$ cat src/rtl/axi_lite_slave_pkg.sv
// -----------------------------------------------------------------------------
// axi_lite_slave_pkg
//   Shared definitions for the AXI4-lite slave endpoint: response codes,
//   controller state encoding, arbitration-grant encoding and the helper that
//   derives the byte-offset mask of the decoded address window.
// -----------------------------------------------------------------------------
package axi_lite_slave_pkg;

    localparam logic [1:0] RESP_OKAY   = 2'b00;
    localparam logic [1:0] RESP_SLVERR = 2'b10;

    typedef enum logic [2:0] {
        IDLE  = 3'd0,
        WR    = 3'd1,
        BRSP  = 3'd2,
        RD    = 3'd3,
        RWAIT = 3'd4,
        RRSP  = 3'd5
    } state_t;

    // Which side won the most recent contended arbitration.
    typedef enum logic {
        GRANT_RD = 1'b0,
        GRANT_WR = 1'b1
    } grant_t;

    // Byte-offset mask of a window holding 2**mem_aw 32-bit words.
    function automatic logic [63:0] window_offset_mask(input int unsigned mem_aw);
        return (64'd4 << mem_aw) - 64'd1;
    endfunction

endpackage

$ cat src/rtl/axi_lite_slave_if.sv
// -----------------------------------------------------------------------------
// axi_lite_slave_if
//   AXI4-lite bus bundle (AW, W, B, AR, R channels) between a master and the
//   axi_lite_slave endpoint. Clock and reset are not part of the bundle.
//   Modports:
//     master : drives AW*/W*/AR* VALID+payload, BREADY, RREADY
//     slave  : drives AWREADY, WREADY, ARREADY, B* and R* VALID+payload
// -----------------------------------------------------------------------------
interface axi_lite_slave_if #(
    parameter int unsigned AXI_ADDR_WIDTH = 32,
    parameter int unsigned AXI_DATA_WIDTH = 32
);

    logic                          AWVALID;
    logic                          AWREADY;
    logic [AXI_ADDR_WIDTH-1:0]     AWADDR;
    logic [2:0]                    AWPROT;

    logic                          WVALID;
    logic                          WREADY;
    logic [AXI_DATA_WIDTH-1:0]     WDATA;
    logic [AXI_DATA_WIDTH/8-1:0]   WSTRB;

    logic                          BVALID;
    logic                          BREADY;
    logic [1:0]                    BRESP;

    logic                          ARVALID;
    logic                          ARREADY;
    logic [AXI_ADDR_WIDTH-1:0]     ARADDR;
    logic [2:0]                    ARPROT;

    logic                          RVALID;
    logic                          RREADY;
    logic [AXI_DATA_WIDTH-1:0]     RDATA;
    logic [1:0]                    RRESP;

    modport master (
        output AWVALID, AWADDR, AWPROT,
        output WVALID, WDATA, WSTRB,
        output BREADY,
        output ARVALID, ARADDR, ARPROT,
        output RREADY,
        input  AWREADY, WREADY, BVALID, BRESP,
        input  ARREADY, RVALID, RDATA, RRESP
    );

    modport slave (
        input  AWVALID, AWADDR, AWPROT,
        input  WVALID, WDATA, WSTRB,
        input  BREADY,
        input  ARVALID, ARADDR, ARPROT,
        input  RREADY,
        output AWREADY, WREADY, BVALID, BRESP,
        output ARREADY, RVALID, RDATA, RRESP
    );

endinterface

$ cat src/rtl/axi_lite_slave_chan_hold.sv
// -----------------------------------------------------------------------------
// axi_chan_hold
//   One-entry VALID/READY holding register for a single AXI channel.
//   A handshake loads the payload and sets 'full'; 'clear' empties the slot.
//   READY is the inverse of the registered full flag, so a freed slot takes
//   the next beat one cycle after it is cleared.
//   Ports:
//     ACLK, ARESETn : clock, asynchronous active-low reset
//     in_valid      : channel VALID from the master
//     in_ready      : channel READY to the master (= !full)
//     in_data       : channel payload
//     clear         : release the held beat
//     full          : slot occupied
//     data          : held payload
// -----------------------------------------------------------------------------
module axi_chan_hold #(
    parameter int unsigned WIDTH = 32
) (
    input  logic             ACLK,
    input  logic             ARESETn,
    input  logic             in_valid,
    output logic             in_ready,
    input  logic [WIDTH-1:0] in_data,
    input  logic             clear,
    output logic             full,
    output logic [WIDTH-1:0] data
);

    assign in_ready = !full;

    always_ff @(posedge ACLK or negedge ARESETn) begin
        if (!ARESETn) begin
            full <= 1'b0;
            data <= '0;
        end else if (clear) begin
            full <= 1'b0;
        end else if (in_valid && !full) begin
            full <= 1'b1;
            data <= in_data;
        end
    end

endmodule

$ cat src/rtl/axi_lite_slave.sv
// -----------------------------------------------------------------------------
// axi_lite_slave
//   AXI4-lite slave endpoint. AW, W and AR beats are buffered independently;
//   each complete transaction becomes a single cycle on a synchronous
//   SRAM/register port (1-cycle read latency). Accesses outside the window
//   [BASE_ADDR, BASE_ADDR + 4*2**MEM_AW) get SLVERR and never reach the port.
//   One transaction outstanding at a time; no bursts, IDs or PROT checking.
//   Ports:
//     ACLK, ARESETn : clock, asynchronous active-low reset
//     s_axi         : AXI4-lite bus (slave modport)
//     mem_cs        : one-cycle access strobe per in-window transaction
//     mem_we        : 1 = write (meaningful only with mem_cs)
//     mem_addr      : word address (byte address bits [MEM_AW+1:2])
//     mem_wdata     : write data
//     mem_wstrb     : byte strobes
//     mem_rdata     : read data, valid the cycle after a read strobe
// -----------------------------------------------------------------------------
module axi_lite_slave
    import axi_lite_slave_pkg::*;
#(
    parameter int unsigned                AXI_ADDR_WIDTH = 32,
    parameter int unsigned                AXI_DATA_WIDTH = 32,
    parameter logic [AXI_ADDR_WIDTH-1:0]  BASE_ADDR      = '0,
    parameter int unsigned                MEM_AW         = 10
) (
    input  logic                          ACLK,
    input  logic                          ARESETn,
    axi_lite_slave_if.slave               s_axi,
    output logic                          mem_cs,
    output logic                          mem_we,
    output logic [MEM_AW-1:0]             mem_addr,
    output logic [AXI_DATA_WIDTH-1:0]     mem_wdata,
    output logic [AXI_DATA_WIDTH/8-1:0]   mem_wstrb,
    input  logic [AXI_DATA_WIDTH-1:0]     mem_rdata
);

    localparam int unsigned STRB_W = AXI_DATA_WIDTH / 8;
    localparam logic [AXI_ADDR_WIDTH-1:0] OFS_MASK =
        AXI_ADDR_WIDTH'(window_offset_mask(MEM_AW));

    state_t state, state_nxt;
    grant_t last_grant;

    logic                       aw_full, w_full, ar_full;
    logic [AXI_ADDR_WIDTH-1:0]  aw_addr, ar_addr;
    logic [AXI_DATA_WIDTH-1:0]  w_data;
    logic [STRB_W-1:0]          w_strb;

    logic                       wr_pend, rd_pend, contended;
    logic                       wr_done, rd_done;
    logic                       aw_hit, ar_hit;

    logic [1:0]                 bresp_q, rresp_q;
    logic [AXI_DATA_WIDTH-1:0]  rdata_q;
    logic                       bvalid, rvalid;

    logic                       unused_prot;

    // ---------------------------------------------------------------- holding
    assign wr_done = (state == BRSP) && s_axi.BREADY;
    assign rd_done = (state == RRSP) && s_axi.RREADY;

    axi_chan_hold #(.WIDTH(AXI_ADDR_WIDTH)) u_aw_hold (
        .ACLK     (ACLK),
        .ARESETn  (ARESETn),
        .in_valid (s_axi.AWVALID),
        .in_ready (s_axi.AWREADY),
        .in_data  (s_axi.AWADDR),
        .clear    (wr_done),
        .full     (aw_full),
        .data     (aw_addr)
    );

    axi_chan_hold #(.WIDTH(AXI_DATA_WIDTH + STRB_W)) u_w_hold (
        .ACLK     (ACLK),
        .ARESETn  (ARESETn),
        .in_valid (s_axi.WVALID),
        .in_ready (s_axi.WREADY),
        .in_data  ({s_axi.WSTRB, s_axi.WDATA}),
        .clear    (wr_done),
        .full     (w_full),
        .data     ({w_strb, w_data})
    );

    axi_chan_hold #(.WIDTH(AXI_ADDR_WIDTH)) u_ar_hold (
        .ACLK     (ACLK),
        .ARESETn  (ARESETn),
        .in_valid (s_axi.ARVALID),
        .in_ready (s_axi.ARREADY),
        .in_data  (s_axi.ARADDR),
        .clear    (rd_done),
        .full     (ar_full),
        .data     (ar_addr)
    );

    // ----------------------------------------------------------------- decode
    // Byte-lane bits [1:0] fall inside the offset mask, so they never cause a miss.
    assign aw_hit = (aw_addr & ~OFS_MASK) == BASE_ADDR;
    assign ar_hit = (ar_addr & ~OFS_MASK) == BASE_ADDR;

    // PROT is accepted but carries no meaning for this endpoint.
    assign unused_prot = ^{s_axi.AWPROT, s_axi.ARPROT};

    // --------------------------------------------------------- state register
    // last_grant only moves on a contended choice, so back-to-back contention
    // alternates W/R while uncontested traffic leaves the priority untouched.
    always_ff @(posedge ACLK or negedge ARESETn) begin
        if (!ARESETn) begin
            state      <= IDLE;
            last_grant <= GRANT_RD;
        end else begin
            state <= state_nxt;
            if (contended) begin
                last_grant <= (state_nxt == WR) ? GRANT_WR : GRANT_RD;
            end
        end
    end

    // ------------------------------------------------------------- next state
    always_comb begin
        state_nxt = state;
        wr_pend   = aw_full && w_full;
        rd_pend   = ar_full;
        contended = 1'b0;
        case (state)
            IDLE: begin
                if (wr_pend && rd_pend) begin
                    contended = 1'b1;
                    state_nxt = (last_grant == GRANT_RD) ? WR : RD;
                end else if (wr_pend) begin
                    state_nxt = WR;
                end else if (rd_pend) begin
                    state_nxt = RD;
                end
            end
            WR:      state_nxt = BRSP;
            BRSP:    if (s_axi.BREADY) state_nxt = IDLE;
            RD:      state_nxt = RWAIT;
            RWAIT:   state_nxt = RRSP;
            RRSP:    if (s_axi.RREADY) state_nxt = IDLE;
            default: state_nxt = IDLE;
        endcase
    end

    // ---------------------------------------------------------------- outputs
    always_comb begin
        mem_cs    = 1'b0;
        mem_we    = 1'b0;
        mem_addr  = '0;
        mem_wdata = '0;
        mem_wstrb = '0;
        bvalid    = 1'b0;
        rvalid    = 1'b0;
        case (state)
            WR: begin
                mem_cs    = aw_hit;
                mem_we    = 1'b1;
                mem_addr  = aw_addr[MEM_AW+1:2];
                mem_wdata = w_data;
                mem_wstrb = w_strb;
            end
            RD: begin
                mem_cs   = ar_hit;
                mem_addr = ar_addr[MEM_AW+1:2];
            end
            BRSP:    bvalid = 1'b1;
            RRSP:    rvalid = 1'b1;
            default: ;
        endcase
    end

    // ----------------------------------------------------- response registers
    always_ff @(posedge ACLK or negedge ARESETn) begin
        if (!ARESETn) begin
            bresp_q <= RESP_OKAY;
            rresp_q <= RESP_OKAY;
            rdata_q <= '0;
        end else begin
            if (state == WR) begin
                bresp_q <= aw_hit ? RESP_OKAY : RESP_SLVERR;
            end
            // mem_rdata belongs to the strobe issued in RD, one cycle earlier.
            if (state == RWAIT) begin
                rresp_q <= ar_hit ? RESP_OKAY : RESP_SLVERR;
                rdata_q <= ar_hit ? mem_rdata : '0;
            end
        end
    end

    assign s_axi.BVALID = bvalid;
    assign s_axi.BRESP  = bresp_q;
    assign s_axi.RVALID = rvalid;
    assign s_axi.RRESP  = rresp_q;
    assign s_axi.RDATA  = rdata_q;

endmodule

$ cat src/flat_wrapper.sv
// flat-port wrapper written by rule: the top's interface ports become plain ports
module axi_lite_slave_flat import axi_lite_slave_pkg::*;
#(
    parameter int unsigned                AXI_ADDR_WIDTH = 32,
    parameter int unsigned                AXI_DATA_WIDTH = 32,
    parameter logic [AXI_ADDR_WIDTH-1:0]  BASE_ADDR      = '0,
    parameter int unsigned                MEM_AW         = 10
)
  (ACLK, ARESETn, mem_cs, mem_we, mem_addr, mem_wdata, mem_wstrb, mem_rdata, s_axi_AWVALID, s_axi_AWADDR, s_axi_AWPROT, s_axi_WVALID, s_axi_WDATA, s_axi_WSTRB, s_axi_BREADY, s_axi_ARVALID, s_axi_ARADDR, s_axi_ARPROT, s_axi_RREADY, s_axi_AWREADY, s_axi_WREADY, s_axi_BVALID, s_axi_BRESP, s_axi_ARREADY, s_axi_RVALID, s_axi_RDATA, s_axi_RRESP);
  axi_lite_slave_if #(.AXI_ADDR_WIDTH(AXI_ADDR_WIDTH), .AXI_DATA_WIDTH(AXI_DATA_WIDTH)) s_axi_i ();
  input  logic ACLK;
  input  logic ARESETn;
  output logic mem_cs;
  output logic mem_we;
  output logic [MEM_AW-1:0] mem_addr;
  output logic [AXI_DATA_WIDTH-1:0] mem_wdata;
  output logic [AXI_DATA_WIDTH/8-1:0] mem_wstrb;
  input  logic [AXI_DATA_WIDTH-1:0] mem_rdata;
  input wire logic [$bits(s_axi_i.AWVALID)-1:0] s_axi_AWVALID;
  input wire logic [$bits(s_axi_i.AWADDR)-1:0] s_axi_AWADDR;
  input wire logic [$bits(s_axi_i.AWPROT)-1:0] s_axi_AWPROT;
  input wire logic [$bits(s_axi_i.WVALID)-1:0] s_axi_WVALID;
  input wire logic [$bits(s_axi_i.WDATA)-1:0] s_axi_WDATA;
  input wire logic [$bits(s_axi_i.WSTRB)-1:0] s_axi_WSTRB;
  input wire logic [$bits(s_axi_i.BREADY)-1:0] s_axi_BREADY;
  input wire logic [$bits(s_axi_i.ARVALID)-1:0] s_axi_ARVALID;
  input wire logic [$bits(s_axi_i.ARADDR)-1:0] s_axi_ARADDR;
  input wire logic [$bits(s_axi_i.ARPROT)-1:0] s_axi_ARPROT;
  input wire logic [$bits(s_axi_i.RREADY)-1:0] s_axi_RREADY;
  output wire logic [$bits(s_axi_i.AWREADY)-1:0] s_axi_AWREADY;
  output wire logic [$bits(s_axi_i.WREADY)-1:0] s_axi_WREADY;
  output wire logic [$bits(s_axi_i.BVALID)-1:0] s_axi_BVALID;
  output wire logic [$bits(s_axi_i.BRESP)-1:0] s_axi_BRESP;
  output wire logic [$bits(s_axi_i.ARREADY)-1:0] s_axi_ARREADY;
  output wire logic [$bits(s_axi_i.RVALID)-1:0] s_axi_RVALID;
  output wire logic [$bits(s_axi_i.RDATA)-1:0] s_axi_RDATA;
  output wire logic [$bits(s_axi_i.RRESP)-1:0] s_axi_RRESP;
  assign s_axi_i.AWVALID = s_axi_AWVALID;
  assign s_axi_i.AWADDR = s_axi_AWADDR;
  assign s_axi_i.AWPROT = s_axi_AWPROT;
  assign s_axi_i.WVALID = s_axi_WVALID;
  assign s_axi_i.WDATA = s_axi_WDATA;
  assign s_axi_i.WSTRB = s_axi_WSTRB;
  assign s_axi_i.BREADY = s_axi_BREADY;
  assign s_axi_i.ARVALID = s_axi_ARVALID;
  assign s_axi_i.ARADDR = s_axi_ARADDR;
  assign s_axi_i.ARPROT = s_axi_ARPROT;
  assign s_axi_i.RREADY = s_axi_RREADY;
  assign s_axi_AWREADY = s_axi_i.AWREADY;
  assign s_axi_WREADY = s_axi_i.WREADY;
  assign s_axi_BVALID = s_axi_i.BVALID;
  assign s_axi_BRESP = s_axi_i.BRESP;
  assign s_axi_ARREADY = s_axi_i.ARREADY;
  assign s_axi_RVALID = s_axi_i.RVALID;
  assign s_axi_RDATA = s_axi_i.RDATA;
  assign s_axi_RRESP = s_axi_i.RRESP;
  axi_lite_slave #(.AXI_ADDR_WIDTH(AXI_ADDR_WIDTH), .AXI_DATA_WIDTH(AXI_DATA_WIDTH), .BASE_ADDR(BASE_ADDR), .MEM_AW(MEM_AW)) u_core (.ACLK(ACLK), .ARESETn(ARESETn), .s_axi(s_axi_i), .mem_cs(mem_cs), .mem_we(mem_we), .mem_addr(mem_addr), .mem_wdata(mem_wdata), .mem_wstrb(mem_wstrb), .mem_rdata(mem_rdata));
endmodule
$ cat config.mk
export PLATFORM = asap7
export DESIGN_NAME = axi_lite_slave_flat
export DESIGN_NICKNAME = d
export VERILOG_FILES = /design/src/rtl/axi_lite_slave_pkg.sv /design/src/rtl/axi_lite_slave_if.sv /design/src/rtl/axi_lite_slave_chan_hold.sv /design/src/rtl/axi_lite_slave.sv /design/src/flat_wrapper.sv
export SDC_FILE = /design/constraint.sdc
export NUM_CORES = 1
export LEC_CHECK = 0
export BUFFER_PORTS_ARGS = -buffer_cell BUFx2_ASAP7_75t_R
export CAP_MARGIN = 20
export CORE_ASPECT_RATIO = 1.75
export CORE_MARGIN = 2
export CORE_UTILIZATION = 54
export CORNER = BC
export CTS_BUF_LIST = BUFx8_ASAP7_75t_R
export CTS_CLUSTER_DIAMETER = 8
export DETAILED_ROUTE_END_ITERATION = 10
export PLACE_DENSITY_LB_ADDON = 0.2
export SETUP_SLACK_MARGIN = 30.0
export SLEW_MARGIN = 20
export SYNTH_ARGS = -nofsm -noshare
export SYNTH_HDL_FRONTEND = slang
export SYNTH_SLANG_ARGS = --single-unit
export TNS_END_PERCENT = 5
$ cat constraint.sdc
# times in ps, capacitances in fF
create_clock -name ACLK -period 265 [get_ports ACLK]
set_input_delay 53 -clock ACLK [delete_from_list [all_inputs] [get_ports ACLK]]
set_output_delay 53 -clock ACLK [all_outputs]
set_load 10 [all_outputs]
==> key figures, run 1 <==
Timing
  • Final worst-path cycle share: a little over nine tenths
  • Setup clock skew after layout: 3.47 ps
  • Final Max Tran Viols: 0
  • Final setup violating endpoints: 0
  • Final worst hold slack: 6.10 ps
  • Actual transition at the worst max-transition pin: approximately 110 ps
  • Clock period minus final worst setup slack: around 260 ps
  • Setup repair after global routing missed its margin: true
  • Maximum clock frequency: between 3000 and 4000 MHz
  • Number of hold violations in the final report: 0
  • Slew margin rel.: between 60% and 70%

Place
  • Final Wtd Congestion: around 0.56
  • Port Buffers: 221
  • HPWL after detailed placement: ~1800 um
  • Area post-placement: roughly 120 um2

Yosys
  • Total of warnings raised by yosys: 1
  • Area contributors post-synth: DFFASRHQNx1_ASAP7_75t_R 55%, OA21x2_ASAP7_75t_R 7.5%, INVx1_ASAP7_75t_R 6.5%
  • Cells after Synth: 640
  • Biggest area consumer among synthesized cells: DFFASRHQNx1_ASAP7_75t_R
  • Post-synthesis instance area: between 90 and 100 um2
  • Sequential-to-total area share from yosys stat: between 50% and 60%
  • Count of cell types in the netlist: 29
  • Share of Yosys cell area claimed by the top area cell type: a little under three fifths
  • Mean area per synthesized cell: 0.147 um2
  • Number of storage elements in the synthesis netlist: 137

Floorplanning
  • Die Wd: 14.0 um
  • Ports placed on the boundary: 234
  • Die boundary height: ~21 um
  • Die area: 299 um2
  • Initial cell density of the core: a little under three fifths
  • Core Rows: 63
  • Core outline area: about 170 um2

Critical path
  • Number of logic stages on the critical path including buffering: 5
  • Worst reg-to-reg path cell count: 4
  • Series of cell instances along the critical path: AND4x1, AND5x1, AND4x1, AO21x1, BUFx6f
  • Worst setup path category: reg -> out
  • Critical Path Fanout Max: 2
  • Type of element capturing the critical path: output port
  • Worst endpoint data arrival time: between 200 and 250 ps
  • Startpoint class of the critical path: flop
  • Slowest cell on the critical path: DFFASRHQNx1_ASAP7_75t_R
  • Critical path buffers and inverters: 1
  • Data required, critical path: between 200 and 250 ps
  • Delay contributed by the slowest stage of the critical path: approximately 44 ps
  • Top cell by count, worst path: AND4x1_ASAP7_75t_R
  • CP delay by family, top: simple AND/OR/NAND/NOR gates

CTS
  • Clock tree from TritonCTS: done
  • Cts bufs inserted: 17
  • Root Driver: BUFx8_ASAP7_75t_R
  • Total number of H-tree levels: 4
  • Clock-pin transition on the worst setup and hold timing paths: roughly 12 ps
  • CTS sink cnt: between 100 and 150
  • Max Root-Sink Buffers: 2
  • Worst-skew pair later-pin latency: approximately 48 ps

Drt
  • # DRC: 0
  • First-iteration detailed-routing DRC count: approximately 190
  • Number of routed nets with antenna violations: 0
  • Post-DR vias/cell: approximately 6.4
  • Detailed Routing Iterations Pass 1: 4
  • Avg WL per Cell: 2.12 um
  • Routed vias: 7229
  • DRT Wirelength: 2410 um

Finish
  • Commonest non-fill, non-tap cell in the layout: BUFx2_ASAP7_75t_R
  • Filler Cell Count: about 870
  • Count of inserted antenna diode cells: 0
  • Top library cells by usage in the layout, fill and taps aside: 171 x BUFx2_ASAP7_75t_R, 138 x INVx1_ASAP7_75t_R, 137 x DFFASRHQNx1_ASAP7_75t_R, 137 x TIEHIx1_ASAP7_75t_R, 69 x OA21x2_ASAP7_75t_R
  • Area added between synthesis and finish: 34.9%
  • Area of all sequential standard cells: between 50 and 60 um2
  • Multi-input combinational cell area: 32.2 um2
  • Final instance area: 127 um2
  • Fraction of layout cells with a size suffix above 1: between 40% and 50%
  • Final-stage net count: approximately 1.1k

Pwr
  • Leak Pwr: approximately 65 nW
  • Highest ir drop seen on vdd: 0.0135 V
  • PD cells: 30500 mW/mm2

Global route
  • Overall overflow remaining after global route: 0
  • GRT Total Usage: around a tenth
  • Vias in the first global route: approximately 6.7k
  • First-pass GRT wire length: around 3600 um
  • Largest net degree at the start of global routing: 45

Run
  • Maximum capacitance violations: 0

Status
  • Result of the run: finished, final reports clean

Hold path
  • Type of the worst min-delay path: in -> async
[kinds of logic after synthesis]
logic type             after synthesis  synth area share [%]
flip-flops                         137                  55.3
XOR/XNOR                             1                 0.171
AO/OA/AOI/OAI                      150                  17.7
other                                2                0.0932
AND/OR/NAND/NOR                    164                  15.7
buffers and inverters              186                  10.9
[per-stage QoR]
stage | power, mW | setup WS [ps] | instances | utilization, % | setup TNS, ps
finish | 3.86 | 4.18 | 1137 | 75.3 | 0
global route | 3.97 | -4.11 | 1137 | 75.3 | -5.98
CTS | 3.77 | -1.46 | 1134 | 74.2 | -1.46
detailed placement | 2.95 | 26.8 | 1095 | 69.7 | 0
global placement | 2.94 | 29.5 | 1095 | 69.7 | 0
floorplan | 2.68 | 37.0 | 777 | - | 0
[cell usage after synthesis]
cell                     instances
AO22x1_ASAP7_75t_R              13
NOR2x2_ASAP7_75t_R               2
TIEHIx1_ASAP7_75t_R              1
BUFx2_ASAP7_75t_R               28
AO21x1_ASAP7_75t_R              32
OAI22x1_ASAP7_75t_R              1
AND3x1_ASAP7_75t_R              33
NAND2x1_ASAP7_75t_R              5
OR4x1_ASAP7_75t_R                1
AND2x2_ASAP7_75t_R              38
DFFASRHQNx1_ASAP7_75t_R        137
BUFx3_ASAP7_75t_R                9
BUFx6f_ASAP7_75t_R               5
BUFx4f_ASAP7_75t_R               2
AO221x1_ASAP7_75t_R              1
OR3x1_ASAP7_75t_R               68
BUFx12f_ASAP7_75t_R              1
AND4x2_ASAP7_75t_R               1
XNOR2x2_ASAP7_75t_R              1
NOR2x1_ASAP7_75t_R               2
INVx2_ASAP7_75t_R                2
OA21x2_ASAP7_75t_R              69
AND4x1_ASAP7_75t_R              11
OA211x2_ASAP7_75t_R              1
TIELOx1_ASAP7_75t_R              1
AOI21x1_ASAP7_75t_R              4
AND5x1_ASAP7_75t_R               3
INVx1_ASAP7_75t_R              139
AO22x2_ASAP7_75t_R              29
[layout make-up]
type / instances / share of cell area [%]
Timing Repair Buffer: 248 / 17.7
Tie cell: 139 / 4.80
Clock buffer: 18 / 2.49
Tap cell: 126 / 2.90
Sequential cell: 137 / 41.0
Clock inverter: 13 / 0.772
Multi-Input combinational cell: 315 / 25.4
Inverter: 141 / 4.92
[final timing paths]
kind | endpoint | slack [ps] | startpoint
max | mem_cs | 4 | u_core.u_aw_hold.data[22]
min | u_core.u_w_hold.data[13] | 6 | ARESETn
max reg2reg | u_core.u_w_hold.data[0] | 38 | u_core.state[2]
min reg2reg | u_core.s_axi.BRESP[1] | 40 | u_core.s_axi.BRESP[1]
max in group asynchronous | u_core.u_ar_hold.data[6] | 187 | ARESETn
min in group ACLK | u_core.s_axi.RDATA[30] | 17 | mem_rdata[30]
[state kept, by name, summed over array words and instances (netlist names)]
name / flops
u_core.u_aw_hold.full: 1
u_core.u_aw_hold.data: 30
u_core.u_ar_hold.full: 1
u_core.u_w_hold.data: 36
u_core.u_w_hold.full: 1
u_core.s_axi.RDATA: 32
u_core.s_axi.RRESP: 1
u_core.s_axi.BRESP: 1
u_core.state: 3
u_core.last_grant: 1
u_core.u_ar_hold.data: 30
[what timing repair did]
action / 4_1_cts / 5_1_grt
endpoints found under the setup margin: 48 / 49
setup buffers: 7 / 3
hold buffers: 0 / 0
pin swaps: 12 / 9
resized for setup: 103 / 41
cloned: 1 / 0
[where the power goes]
group / switching (mW) / internal [mW] / leakage (nW)
Sequential: 0.134 / 1.14 / 15.7
Clock: 0.308 / 0.330 / 3.41
Combinational: 1.06 / 0.893 / 46.2
Total: 1.50 / 2.36 / 65.3
[routing by layer]
layer	GRT usage (%)	routed length, um	vias up
M3	18.0	1110	571
M5	5.98	222	4
M1	-	-	2653
M6	0	0	0
M4	4.90	319	142
M7	0	0	-
M2	18.2	760	3859
No activity file was read; power rests on OpenSTA's default activity.
==> run 2, diff against run 1 <==
--- a/config.mk
+++ b/config.mk
@@ -9,7 +9,7 @@
 export CAP_MARGIN = 20
 export CORE_ASPECT_RATIO = 1.75
 export CORE_MARGIN = 2
-export CORE_UTILIZATION = 54
+export CORE_UTILIZATION = 42
 export CORNER = BC
 export CTS_BUF_LIST = BUFx8_ASAP7_75t_R
 export CTS_CLUSTER_DIAMETER = 8
==> key figures, run 2 (synthesized netlist as in run 1, its figures left out) <==
Finish
  • Fraction of layout cells with a size suffix above 1: between 40% and 50%
  • Top library cells by usage in the layout, fill and taps aside: 173 x BUFx2_ASAP7_75t_R, 137 x INVx1_ASAP7_75t_R, 137 x DFFASRHQNx1_ASAP7_75t_R, 137 x TIEHIx1_ASAP7_75t_R, 69 x OA21x2_ASAP7_75t_R
  • Count of inserted antenna diode cells: 0
  • Final-stage net count: 1143
  • Area added between synthesis and finish: 34.5%
  • Commonest non-fill, non-tap cell in the layout: BUFx2_ASAP7_75t_R
  • Register with the most flip-flops: u_core.u_w_hold.data
  • Flip-flop count of the largest register, all copies and words added: 36

CTS
  • Max Root-Sink Buffers: 2
  • Clock tree from TritonCTS: done
  • Cts hold-fix bufs: 0
  • Clock-pin transition on the worst setup and hold timing paths: approximately 12 ps
  • CTS sink cnt: approximately 140
  • Worst-skew pair later-pin latency: 50 ps
  • Total number of H-tree levels: 4
  • Cts bufs inserted: 17
  • Root Driver: BUFx8_ASAP7_75t_R

Drt
  • Uppermost layer routed: M5
  • Detailed Routing Iterations Pass 1: 4
  • Number of routed nets with antenna violations: 0
  • M2 Routed Length: 809 um
  • DRT Wirelength: around 2400 um
  • Post-DR vias/cell: roughly 6.1
  • First-iteration detailed-routing DRC count: ~150
  • M4 wire len: about 290 um
  • # DRC: 0
  • M3 Wirelength: around 1100 um
  • Avg WL per Cell: around 2.1 um
  • Routed vias: between 7k and 8k

Timing
  • Final Max Tran Viols: 0
  • Clock period minus final worst setup slack: around 260 ps
  • Setup clock skew after layout: around 4.6 ps
  • Aggregate negative setup slack: 0 ps
  • Setup repair after global routing missed its margin: true
  • Final worst-path setup slack: around 3.0 ps
  • Final setup violating endpoints: 0
  • Number of hold violations in the final report: 0
  • Maximum clock frequency: 3820 MHz
  • Actual transition at the worst max-transition pin: between 100 and 150 ps
  • Slew margin rel.: between 60% and 70%
  • Final worst-path cycle share: approximately 99%

Critical path
  • Data required, critical path: around 210 ps
  • Worst setup path category: reg -> out
  • Worst endpoint data arrival time: roughly 210 ps
  • Type of element capturing the critical path: output port
  • Launching point of the worst reg2reg path: u_core.state[1]
  • Worst reg-to-reg path cell count: 6
  • Worst reg-to-reg setup slack: about 43 ps
  • Critical Path Fanout Max: 6
  • Startpoint class of the critical path: flop
  • Capture point of the worst reg-to-reg path: u_core.u_w_hold.data[24]

Hold path
  • Type of the worst min-delay path: in -> async

Floorplanning
  • Ports placed on the boundary: ~230
  • Die Wd: 15.3 um
  • Die area: about 360 um2
  • Core Rows: 72
  • Core outline area: between 200 and 250 um2
  • Initial cell density of the core: between 40% and 50%
  • Die boundary height: 23.8 um

Pwr
  • PD cells: roughly 30000 mW/mm2
  • Highest ir drop seen on vdd: between 0.01 and 0.015 V
  • Leak Pwr: ~64 nW

Place
  • DP Worst Slack: 34.9 ps
  • HPWL after detailed placement: 1800 um
  • Final Wtd Congestion: around 0.57
  • Port Buffers: roughly 220

Run
  • Maximum capacitance violations: 0

Status
  • Result of the run: finished, final reports clean

Global route
  • GRT Total Usage: approximately 7.9%
  • Largest net degree at the start of global routing: between 50 and 60
  • Vias in the first global route: approximately 6.5k
  • First-pass GRT wire length: 3590 um
  • Overall overflow remaining after global route: 0
-- run 2: cell count changes in the layout (fill, tap and decap cells not counted), sizes merged --
cell	before	now
BUF	266	267
INV	154	152
-- run 2: layout make-up --
| type | instances | area (um2) |
|---|---|---|
| Tap cell | 144 | 4.20 |
| Tie cell | 139 | 6.08 |
| Clock buffer | 20 | 3.50 |
| Fill cell | 1209 | 92.2 |
| Sequential cell | 137 | 51.9 |
| Timing Repair Buffer | 247 | 21.6 |
| Clock inverter | 11 | 0.875 |
| Inverter | 141 | 6.24 |
| Multi-Input combinational cell | 315 | 31.7 |
-- run 2: worst max path at each step --
stage | start | end | slack (ps) | cells after the start
after global placement | u_core.state[2] | mem_addr[5] | 34 | 6
final | u_core.state[2] | mem_cs | 3 | 6
after global routing | u_core.state[2] | mem_cs | -7 | 6
after floorplan | u_core.state[1] | mem_wdata[25] | 37 | 5
after detailed placement | u_core.state[2] | mem_addr[5] | 35 | 6
after CTS | u_core.u_aw_hold.data[20] | mem_cs | 0.4 | 5
-- run 2: critical path: stages (launching register included) --
cell                     delay, ps
DFFASRHQNx1_ASAP7_75t_R         45
INVx2_ASAP7_75t_R                9
OR3x1_ASAP7_75t_R               28
INVx3_ASAP7_75t_R               15
AND4x1_ASAP7_75t_R              28
AO21x1_ASAP7_75t_R              15
BUFx6f_ASAP7_75t_R              16
-- run 2: per-layer routing --
layer,GRT usage [%],vias to the layer above
M5,4.82,0
M1,-,2651
M4,3.98,160
M7,0,-
M6,0,0
M2,15.6,3736
M3,15.0,478
-- run 2: what timing repair did --
action	4_1_cts	5_1_grt
setup endpoints to repair	48	48
gates cloned	1	2
resized for setup	54	83
endpoints found under the hold margin	0	0
setup buffers	5	2
pin swaps	6	6
-- run 2: where the power goes --
part	switching, mW	internal (mW)	leakage (nW)
Combinational	1.04	0.846	44.5
Sequential	0.131	1.14	15.7
Clock	0.312	0.361	3.66
-- run 2: stage by stage --
step	utilization (%)	instances	hold slack [ps]	cell area, um2	power (mW)
finish	57.8	1154	7.92	126	3.83
global route	57.8	1154	5.15	126	3.95
CTS	56.5	1150	6.99	123	3.71
detailed placement	53.9	1113	40.3	118	2.95
global placement	53.9	1113	39.8	118	2.95
floorplan	-	777	36.1	99.8	2.68
==> run 3, diff against run 2 <==
--- a/config.mk
+++ b/config.mk
@@ -14,6 +14,7 @@
 export CTS_BUF_LIST = BUFx8_ASAP7_75t_R
 export CTS_CLUSTER_DIAMETER = 8
 export DETAILED_ROUTE_END_ITERATION = 10
+export HOLD_SLACK_MARGIN = 10.0
 export PLACE_DENSITY_LB_ADDON = 0.2
 export SETUP_SLACK_MARGIN = 30.0
 export SLEW_MARGIN = 20
==> key figures, run 3 (synthesized netlist as in run 1, its figures left out) <==
Timing
  • Setup repair after global routing missed its margin: true
  • Actual transition at the worst max-transition pin: around 110 ps
  • Setup clock skew after layout: between 4 and 5 ps
  • Final worst-path cycle share: a little over nine tenths
  • Maximum clock frequency: about 3800 MHz
  • Number of hold violations in the final report: 0
  • Final setup violating endpoints: 0
  • Clock period minus final worst setup slack: 262 ps
  • Slew margin rel.: about two thirds
  • Final Max Tran Viols: 0

Drt
  • M2 Routed Length: just over 800 um
  • M4 wire len: roughly 280 um
  • # DRC: 0
  • Post-DR vias/cell: slightly above 6
  • Routed vias: roughly 7.0k
  • Detailed Routing Iterations Pass 1: 4
  • DRT Wirelength: between 2000 and 2500 um
  • Number of routed nets with antenna violations: 0
  • First-iteration detailed-routing DRC count: roughly 150
  • M3 Wirelength: about 1100 um
  • Avg WL per Cell: between 2 and 2.5 um

Global route
  • Overall overflow remaining after global route: 0
  • Largest net degree at the start of global routing: 53
  • Vias in the first global route: roughly 6.5k
  • First-pass GRT wire length: 3590 um
  • GRT Total Usage: 7.94%

Critical path
  • Delay contributed by the slowest stage of the critical path: ~45 ps
  • Worst endpoint data arrival time: between 200 and 250 ps
  • Series of cell instances along the critical path: INVx2, OR3x1, INVx3, AND4x1, AO21x1, BUFx6f
  • Critical Path Fanout Max: 6
  • Data required, critical path: roughly 210 ps
  • Type of element capturing the critical path: output port
  • Critical path buffers and inverters: 3
  • Startpoint class of the critical path: flop
  • Worst setup path category: reg -> out
  • CP delay by family, top: simple AND/OR/NAND/NOR gates
  • Slowest cell on the critical path: DFFASRHQNx1_ASAP7_75t_R

Floorplanning
  • Initial cell density of the core: 43.0%
  • Core Rows: just over 70
  • Core outline area: approximately 220 um2
  • Die Wd: approximately 15 um
  • Die area: about 360 um2
  • Die boundary height: 23.8 um
  • Ports placed on the boundary: around 230

Place
  • Port Buffers: 221
  • Area post-placement: roughly 120 um2
  • Placed cell count: around 1.1k
  • Final Wtd Congestion: roughly 0.57
  • HPWL after detailed placement: about 1800 um

CTS
  • Cts bufs inserted: 17
  • Clock tree from TritonCTS: done
  • Max Root-Sink Buffers: 2
  • Total number of H-tree levels: 4
  • Worst-skew pair later-pin latency: about 50 ps
  • CTS sink cnt: approximately 140
  • Clock-pin transition on the worst setup and hold timing paths: around 13 ps
  • Root Driver: BUFx8_ASAP7_75t_R

Run
  • Maximum capacitance violations: 0

Finish
  • Number of non-filler instances in the completed layout: 1155
  • Final-stage net count: 1144
  • Fraction of layout cells with a size suffix above 1: approximately 42%
  • Flip-flop count of the largest register, all copies and words added: 36
  • Count of inserted antenna diode cells: 0
  • Area added between synthesis and finish: 34.5%
  • Final instance area: roughly 130 um2
  • Commonest non-fill, non-tap cell in the layout: BUFx2_ASAP7_75t_R
  • Register with the most flip-flops: u_core.u_w_hold.data
  • Top library cells by usage in the layout, fill and taps aside: 174 x BUFx2_ASAP7_75t_R, 137 x INVx1_ASAP7_75t_R, 137 x DFFASRHQNx1_ASAP7_75t_R, 137 x TIEHIx1_ASAP7_75t_R, 69 x OA21x2_ASAP7_75t_R

Pwr
  • P_sw: roughly 1.5 mW
  • Clk pwr share: around 18%
  • P_int: 2.34 mW
  • Highest ir drop seen on vdd: between 0.01 and 0.015 V
  • Switching power as a share of total power: around two fifths
  • PD cells: a little over 30000 mW/mm2
  • Comb pwr share: 49.3%
  • Sequential share of power: 33.1%
  • Leak Pwr: approximately 64 nW
  • Overall power of the completed layout: between 3 and 4 mW

Hold path
  • Type of the worst min-delay path: in -> reg

Status
  • Result of the run: finished, final reports clean
[run 3: cell types whose count changed in the layout (fill, tap and decap cells not counted), sizes merged]
cell  delta
BUF      +1
[run 3: routing by layer]
layer  vias to the layer above  GRT usage (%)  share of wire (%)
M7                           -              0                  0
M3                         467           15.0                 45
M5                           0           4.82                9.4
M6                           0              0                  0
M1                        2653              -                  -
M4                         160           3.98                 12
M2                        3762           15.6                 34
[run 3: area by class of cell]
| cell class | count | area [um2] |
|---|---|---|
| tie cells | 139 | 6.08 |
| inverters | 141 | 6.24 |
| fillers | 1208 | 92.1 |
| clock inverters | 11 | 0.875 |
| well taps | 144 | 4.20 |
| repair buffers | 248 | 21.7 |
| flip-flops and latches | 137 | 51.9 |
| multi-input cells | 315 | 31.7 |
| clock buffers | 20 | 3.50 |
[run 3: repair_timing]
item	in CTS	in global routing
cloned	1	2
hold buffers	1	0
resized for setup	54	83
setup buffers	5	2
endpoints found under the setup margin	48	48
hold endpoints to repair	15	0
pin swaps	6	6
[run 3: path summary, 6_finish.rpt]
| check | from | end | slack, ps | cells after the start |
|---|---|---|---|---|
| min | mem_rdata[30] | u_core.s_axi.RDATA[30] | 15 | 2 |
| max | u_core.state[2] | mem_cs | 3 | 6 |
| min reg2reg | u_core.s_axi.BRESP[1] | u_core.s_axi.BRESP[1] | 40 | 1 |
| max reg2reg | u_core.state[1] | u_core.u_w_hold.data[24] | 43 | 6 |
| max in group asynchronous | ARESETn | u_core.u_aw_hold.data[26] | 171 | 3 |
| min in group asynchronous | ARESETn | u_core.s_axi.RDATA[8] | 19 | 2 |
[run 3: stage by stage]
step | setup slack [ps] | util, % | hold WS [ps] | setup TNS, ps
2_1_floorplan | 37.0 | - | 36.1 | 0
3_3_place_gp | 33.7 | 53.9 | 39.8 | 0
6_report | 2.88 | 57.8 | 15.1 | 0
4_1_cts | 0.448 | 56.6 | 14.3 | 0
3_5_place_dp | 34.9 | 53.9 | 40.3 | 0
5_1_grt | -6.78 | 57.8 | 12.1 | -57.1
[run 3: power by group through the flow]
stage          Clock [mW]  Sequential (mW)  Combinational [mW]
6_report            0.673             1.27                1.89
5_1_grt             0.708             1.28                1.96
4_1_cts             0.684             1.27                1.76
3_5_place_dp            0             1.29                1.67
3_3_place_gp            0             1.28                1.67
2_1_floorplan           0             1.29                1.39
